## config.mk

```make
export PLATFORM = ihp-sg13g2
export DESIGN_NAME = regfile_scoreboard
export DESIGN_NICKNAME = d
export VERILOG_FILES = /design/src/rtl/regfile_scoreboard_pkg.sv /design/src/rtl/rf_scoreboard.sv /design/src/rtl/regfile_scoreboard.sv
export SDC_FILE = /design/constraint.sdc
export NUM_CORES = 2
export LEC_CHECK = 0
export ABC_AREA = 0
export BUFFER_PORTS_ARGS = -buffer_cell sg13g2_buf_4
export CELL_PAD_IN_SITES_DETAIL_PLACEMENT = 0
export CELL_PAD_IN_SITES_GLOBAL_PLACEMENT = 2
export CORE_UTILIZATION = 50
export CTS_BUF_LIST = sg13g2_buf_4 sg13g2_buf_8
export DETAILED_ROUTE_END_ITERATION = 10
export GPL_TIMING_DRIVEN = 0
export PLACE_DENSITY = 0.88
export RECOVER_POWER = 50
export SLEW_MARGIN = 15
export SYNTH_ARGS = -nofsm -noshare
export SYNTH_HDL_FRONTEND = slang
export SYNTH_SLANG_ARGS = --single-unit
```

## constraint.sdc

```tcl
create_clock -name clock -period 3.46 [get_ports clock]
set_clock_uncertainty 0.2 [all_clocks]
set_input_delay 0.346 -clock clock [delete_from_list [all_inputs] [get_ports clock]]
set_output_delay 0.346 -clock clock [all_outputs]
set_load 0.02 [all_outputs]
```

## src/rtl/regfile_scoreboard_pkg.sv

```systemverilog
// Shared definitions for the register file with busy scoreboard:
// default geometry, port-slice packing helpers and the reset-value rule.
package regfile_scoreboard_pkg;

   localparam int DEFAULT_ADDR_W = 5;
   localparam int DEPTH          = 2 ** DEFAULT_ADDR_W;

   // Low bit of port `port` inside a bus that packs `width`-bit fields.
   function automatic int slice_lo(input int port, input int width);
      return port * width;
   endfunction

   // Value register `index` takes at reset. The caller truncates it to DATA_W.
   function automatic logic [63:0] reset_value(input int index, input bit reset_index);
      return reset_index ? 64'(index) : 64'd0;
   endfunction

endpackage

```

## src/rtl/rf_scoreboard.sv

```systemverilog
// Per-register busy scoreboard. A claim at issue sets a bit and a write-back
// clears it; a claim wins over a same-cycle write to the same register.
// claim_conflict flags a claim whose target was already busy.
module rf_scoreboard
   import regfile_scoreboard_pkg::*;
#(
   parameter int ADDR_W   = DEFAULT_ADDR_W,
   parameter int ZERO_REG = 1
) (
   input  logic                 clock,
   input  logic                 reset_n,
   input  logic                 claim_en,
   input  logic [ADDR_W-1:0]    claim_addr,
   input  logic                 wr_en,
   input  logic [ADDR_W-1:0]    wr_addr,
   output logic [2**ADDR_W-1:0] busy_vec,
   output logic [2**ADDR_W-1:0] busy_next,
   output logic                 claim_conflict
);

   logic conflict_next;

   // Next scoreboard: release first, then claim, so a same-cycle claim wins.
   always_comb begin
      // NOTE: every signal written here gets a default first, so no latch is inferred.
      busy_next = busy_vec;
      if (wr_en)    busy_next[wr_addr]    = 1'b0;
      if (claim_en) busy_next[claim_addr] = 1'b1;
      if (ZERO_REG != 0) busy_next[0] = 1'b0;

      conflict_next = claim_en && busy_vec[claim_addr]
                      && !(wr_en && (wr_addr == claim_addr))
                      && !((ZERO_REG != 0) && (claim_addr == '0));
   end

   // Scoreboard and conflict pulse registers.
   always_ff @(posedge clock or negedge reset_n) begin
      if (!reset_n) begin
         busy_vec       <= '0;
         claim_conflict <= 1'b0;
      end else begin
         busy_vec       <= busy_next;
         claim_conflict <= conflict_next;
      end
   end

endmodule

```

## src/rtl/regfile_scoreboard.sv

```systemverilog
// Register file with NUM_RD registered read ports, write-first bypass,
// optional hardwired zero register and a busy scoreboard for RAW detection.
module regfile_scoreboard
   import regfile_scoreboard_pkg::*;
#(
   parameter int DATA_W      = 32,
   parameter int ADDR_W      = DEFAULT_ADDR_W,
   parameter int NUM_RD      = 2,
   parameter int ZERO_REG    = 1,
   parameter int RESET_INDEX = 1
) (
   input  logic                     clock,
   input  logic                     reset_n,
   input  logic [NUM_RD-1:0]        rd_en,
   input  logic [NUM_RD*ADDR_W-1:0] rd_addr,
   output logic [NUM_RD*DATA_W-1:0] rd_data,
   output logic [NUM_RD-1:0]        rd_busy,
   input  logic                     wr_en,
   input  logic [ADDR_W-1:0]        wr_addr,
   input  logic [DATA_W-1:0]        wr_data,
   input  logic                     claim_en,
   input  logic [ADDR_W-1:0]        claim_addr,
   output logic                     claim_conflict,
   output logic [2**ADDR_W-1:0]     busy_vec
);

   localparam int NUM_REGS = 2 ** ADDR_W;

   logic [DATA_W-1:0]   regs [NUM_REGS];
   logic [ADDR_W-1:0]   port_addr [NUM_RD];
   logic [NUM_REGS-1:0] busy_next;
   logic                wr_fire;

   // A write to register 0 is dropped when it is hardwired to zero.
   assign wr_fire = wr_en && !((ZERO_REG != 0) && (wr_addr == '0));

   // Unpack the per-port read addresses.
   always_comb begin
      for (int p = 0; p < NUM_RD; p++) begin
         port_addr[p] = rd_addr[slice_lo(p, ADDR_W) +: ADDR_W];
      end
   end

   rf_scoreboard #(
      .ADDR_W   (ADDR_W),
      .ZERO_REG (ZERO_REG)
   ) u_scoreboard (
      .clock          (clock),
      .reset_n        (reset_n),
      .claim_en       (claim_en),
      .claim_addr     (claim_addr),
      .wr_en          (wr_en),
      .wr_addr        (wr_addr),
      .busy_vec       (busy_vec),
      .busy_next      (busy_next),
      .claim_conflict (claim_conflict)
   );

   // Storage array: loaded with its index (or zero) at reset, written on write-back.
   always_ff @(posedge clock or negedge reset_n) begin
      if (!reset_n) begin
         // NOTE: the array is reset on purpose so software sees known initial
         // contents; this rules out a RAM macro and builds the array from flops.
         for (int i = 0; i < NUM_REGS; i++) begin
            regs[i] <= DATA_W'(reset_value(i, RESET_INDEX != 0));
         end
      end else if (wr_fire) begin
         regs[wr_addr] <= wr_data;
      end
   end

   // Read ports: registered data with write-first bypass, plus post-update busy flag.
   always_ff @(posedge clock or negedge reset_n) begin
      if (!reset_n) begin
         rd_data <= '0;
         rd_busy <= '0;
      end else begin
         for (int p = 0; p < NUM_RD; p++) begin
            if (rd_en[p]) begin
               rd_data[slice_lo(p, DATA_W) +: DATA_W] <=
                  (wr_fire && (wr_addr == port_addr[p])) ? wr_data : regs[port_addr[p]];
               rd_busy[p] <= busy_next[port_addr[p]];
            end
         end
      end
   end

endmodule

```

After elaboration in Yosys (flattened, before gate mapping)
Index checks and enable logic that the tools add are counted.
Operators by class
  order comparisons: 10
  equal/unequal tests: 3
  mux-type cells: 23
  bitwise gates (word level): 6
  reduce and logical (&&, ||, !) cells: 15
Operator list (count)
  bitwise mux 1024 bit: 1
  binary-select mux 32 bit (select 5 bit): 2
  2-to-1 mux 32 bit: 9
  demux 32 bit (select 5 bit): 1
  AND 32 bit: 1
  NOT 32 bit: 1
  bitwise OR 32 bit: 1
  < comparator 5 x 6 -> 1 bit, second input constant: 4
  >= comparator 6 bit, second input constant: 3
  NOT 5 -> 6 bit: 3
  binary-select mux 1 bit (select 5 bit): 3
  == test 5 bit: 3
  demux 1 bit (select 5 bit): 2
  >= comparator 5 x 1 -> 1 bit, second input constant: 2
  logical AND 1 bit: 10
  zero test 5 bit: 2
  < comparator 6 x 1 -> 1 bit, second input constant: 1
  2-to-1 mux 1 bit: 5
  zero test 1 bit: 3
Storage, ports and cells
  flip-flop bits (word level): 1122
  input bits: 58
  output and inout port bits: 99
  logic and storage cells: 95

Longest topological paths before layout
  depth in word-level cells: 11
  depth in mapped cells: 12
  depth with buffers taken out: 8

Modules after synthesis
Synthesis repeated with hierarchy kept, for this count alone.
Unflattened totals
  cells, all modules: 4621
  area total of the unflattened synthesis: 107820.8 µm²
By module, submodules not included
  regfile_scoreboard: times used 1, cells an instance 4436, area an instance 104667.4 µm², sequential area each 51830.2 µm²
  rf_scoreboard: times used 1, cells an instance 185, area an instance 3153.4 µm², sequential area each 1567.6 µm²

Least setup slack after synthesis
No wires, ideal clock.
  kind: in2reg
  from: input rd_addr[7]
  to: register rd_data[53]
  setup time: 0.122 ns
  arrival: 1.510 ns
  required time: 3.138 ns
  setup slack: 1.628 ns
  cell stages on the path: 8
  path buffers: 3
  path through: buf_4 buf_4 buf_2 mux4_1 mux4_1 o21ai_1 o21ai_1 mux2_1
On the way
  longest elaborated chain between the ends: 5
  elaborated cells between the ends (all ways): 7
  those cells by class: eq/ne (1); mux (4); bitwise (1); reduce/logical (1)
RTL lines
  start: declaration: line regfile_scoreboard.sv:15  | input logic [NUM_RD*ADDR_W-1:0] rd_addr,
  NOT 5 -> 6 bit (implied by the code): line regfile_scoreboard.sv:81  | (wr_fire && (wr_addr == port_addr[p])) ? wr_data : regs[port_addr[p]];
  binary-select mux 32 bit (select 5 bit): line regfile_scoreboard.sv:81
  2-to-1 mux 32 bit (implied by the code) (2 in series): line regfile_scoreboard.sv:81
  2-to-1 mux 32 bit *: line regfile_scoreboard.sv:81
  end signal: indexed assignment: line regfile_scoreboard.sv:80  | rd_data[slice_lo(p, DATA_W) +: DATA_W] <=
  end: declaration: line regfile_scoreboard.sv:16  | output logic [NUM_RD*DATA_W-1:0] rd_data,
Mark *: on every way between the ends. The rest lies on a longest branch, timed or not. The select of a mux whose other input is x is not followed.
A chain may end at the register's enable or synchronous reset.

Worst setup path after layout
  from: input rd_addr[7]
  to: register rd_data[35]
The elaborated chain is that of the path after synthesis.

==> results.txt <==
status - complete, but fails checks
failing checks - fanout limit, setup timing
final wirelength - 421 mm
number of remaining DRC errors - 0
clock buffer count from CTS - 186
die height - 500 um
Routed WL per cell - 77.4 um
I/O Buffers - 104
total number of vias - 49100
CTS Sinks - 1090
sequential share of the synthesized area - 0.494
Core ar. - 214000 um^2
number of filler cells placed in the layout - 10800
max-fanout violation count - 2
Die Area - 250000 um^2
H-tree depth - 5
Max Buffers Root-to-Sink - 4
Fmax - 281 MHz
grt total ovfl - 0
final worst-path cycle share - 1.03
WL Metal4 - 63.2 mm
Post-Place Cell Area - 114000 um^2
VDD IR max - 5230 uV
pins over their slew limit - 0
Distinct cells, synth - 39
total power - 35.0 mW
wl on Metal2 - 161 mm
YS warnings - 1
RSZ-0062 raised after global routing - false
Crit path required time - 3.62 ns
antenna violations before repair - 2
number of detailed-route iterations in the first pass - 5
row cnt - 122
pre-CTS setup slack - -1.45 ns
cells after synthesis - 4457
minimum clock period - 3.56 ns
Syn Nets - 4515
CTS clock-pin slew for the worst setup and hold paths - 0.03 ns
critical path arrival - 3.72 ns
fin area - 118000 um^2
RD Place Congestion - 0.568
synthesized flop and latch total - 1090
num tapcells - 0
I/O pin count - 157
Antenna Nets Post-Route - 0
hold slack - 0.0860 ns
clock root buffer master - buf_8
Fin. Hold Viols - 0
Area growth, synth to finish - 9.63%
Lkg Pwr - 6810 nW
post-DP HPWL - 326 mm
Mean Syn Cell Area - 24.2 um^2
Die W - 500 um
Initial Utilization - 0.504
number of global-route vias before repair - 45500
crit start category - input port
overall routing resource usage - 0.211
largest net degree at the start of global routing - 17
WL Metal3 - 187 mm
Multi-input gate area - 48600 um^2
share of cells above drive strength 1 - 0.0865
critical path fanouts, max - 8
worst skew pair latency - 0.49 ns
critical path class - input port to register
first-pass GRT wire length - 538 mm
Final Net Count - 5484
cell accounting for the most synthesized area - dfrbpq_1
slew at the pin with the worst max-slew slack - 1.01 ns
Final Setup Violations - 3
TritonCTS clock tree - built
Pwr per Cell Area - 295 nW/um^2
Cell Area, Synth - 108000 um^2
Worst Slack Setup Final - -0.0996 ns
HP Class - register to register
number of DRC markers in iteration 0 - 6913
post-CTS setup buffer count - 0
CP Capture Type - register
top post-synthesis cells by area - dfrbpq_1 49%, mux2_1 18%, mux4_1 17%
Rel. slew slack - 0.596
register area - 53400 um^2
setup TNS - -0.258 ns
Synth top area share - 0.494
max cap viols - 0
via/cell ratio - 9.03
cell families after synthesis:
group / Yosys count / share of synthesized area
DFF: 1090 / 0.494
buffers and inverters: 650 / 0.0555
and+or+nand+nor: 625 / 0.0490
other: 1 / 0.0000672
muxes: 1546 / 0.350
AOI/OAI and AO/OA: 530 / 0.0498
xor gates and xnor gates: 15 / 0.00201
area by class of cell:
type,instances,share of cell area
clock buffers,195,0.0388
repair buffers,781,0.0517
diodes,1,0.0000459
tie cells,1,0.0000613
flip-flops and latches,1090,0.451
inverters,99,0.00461
plain buffers,551,0.0434
multi-input cells,2716,0.411
clock inverters,2,0.000138
flip-flops by register name (all words and copies together) (netlist names):
signal and cells:
u_scoreboard.busy_vec 31, rd_data 64, regs 992, u_scoreboard.claim_conflict 1, rd_busy 2
per-stage QoR:
step | utilization | cells
2_1_floorplan | - | 4457
3_3_place_gp | 0.511 | 4561
3_5_place_dp | 0.533 | 5198
4_1_cts | 0.558 | 5435
5_1_grt | 0.553 | 5435
6_report | 0.553 | 5436
worst max-delay path: stages:
cell      delay [ns]
buf_4           0.13
buf_2           0.26
buf_4           0.18
buf_1           0.26
buf_4           0.23
buf_2           0.36
buf_8           0.17
buf_2           0.28
buf_4           0.21
buf_1           0.30
mux4_1          0.27
nand2b_1        0.07
nand4_1         0.12
a221oi_1        0.32
a21o_1          0.14
synth_stat cells:
cell type     n
buf_2       164
nand2_1     238
and4_1        6
o21ai_1     280
or4_1         3
inv_1        95
nor4_1       14
a221oi_1     63
buf_16        1
nand3b_1      9
nand2_2       2
xor2_1        8
or2_1         5
dfrbpq_1   1090
a22oi_1      88
a21oi_2       3
tielo         1
mux2_1     1059
inv_2         4
nand4_1      12
xnor2_1       7
a21oi_1      80
nand2b_1     70
nand3_1      58
nor2_2        1
nor3_2        1
nor4_2        2
buf_4       102
or3_1        10
nor2b_1      19
buf_8        23
and2_1       19
nor3_1       46
nor2_1      100
a21o_1       16
buf_1       261
and3_1        9
mux4_1      487
nor2b_2       1
per-layer routing:
layer | vias to the layer above | part of all wire | global-route usage
Metal5 | - | 0.021 | 0.0110
Metal1 | 20000 | - | -
Metal2 | 24500 | 0.38 | 0.434
Metal4 | 417 | 0.15 | 0.0701
Metal3 | 4221 | 0.45 | 0.341
cells in the final DEF (no fill, tap or decap), types with 6 or more instances in the layout:
cell,synthesis,routed
mux4_1,487,487
nand2_1,238,240
xor2_1,8,8
mux2_1,1059,1059
a22oi_1,88,88
a21o_1,16,16
o21ai_1,280,280
or3_1,10,10
xnor2_1,7,7
nor2_1,100,100
and3_1,9,9
dfrbpq_1,1090,1090
buf_1,261,1021
buf_8,23,212
nand3_1,58,58
a221oi_1,63,63
inv_1,95,96
nor2b_1,19,20
nand3b_1,9,9
buf_4,102,86
nand2b_1,70,70
and2_1,19,19
nor4_1,14,14
and4_1,6,6
nor3_1,46,46
a21oi_1,80,83
dlygate4sd3_1,0,41
nand4_1,12,12
buf_2,164,163
worst paths after layout:
check | from | endpoint | slack, ns | cells past startpoint
max | rd_addr[7] | rd_data[35] | -0.1 | 15
min | rd_data[38] | rd_data[38] | 0.09 | 2
max reg2reg | regs[451] | rd_data[3] | 1.51 | 7
min reg2reg | rd_data[38] | rd_data[38] | 0.09 | 2
max in group asynchronous | reset_n | regs[163] | 1.20 | 7
min in group asynchronous | reset_n | regs[154] | 0.73 | 3
timing repair:
action,4_1_cts,5_1_grt
gates resized for setup,23,7
pin swaps,1,0
endpoints found under the setup margin,39,21
hold buffers,40,0
endpoints found under the hold margin,120,0
power by group:
group / total [mW] / internal (mW) / switching (mW)
sequential: 21.5 / 20.2 / 1.28
combinational: 5.78 / 3.04 / 2.74
clock: 7.72 / 4.17 / 3.55
total: 35.0 / 27.4 / 7.57
Note: power is estimated with default switching activity, not from simulation.
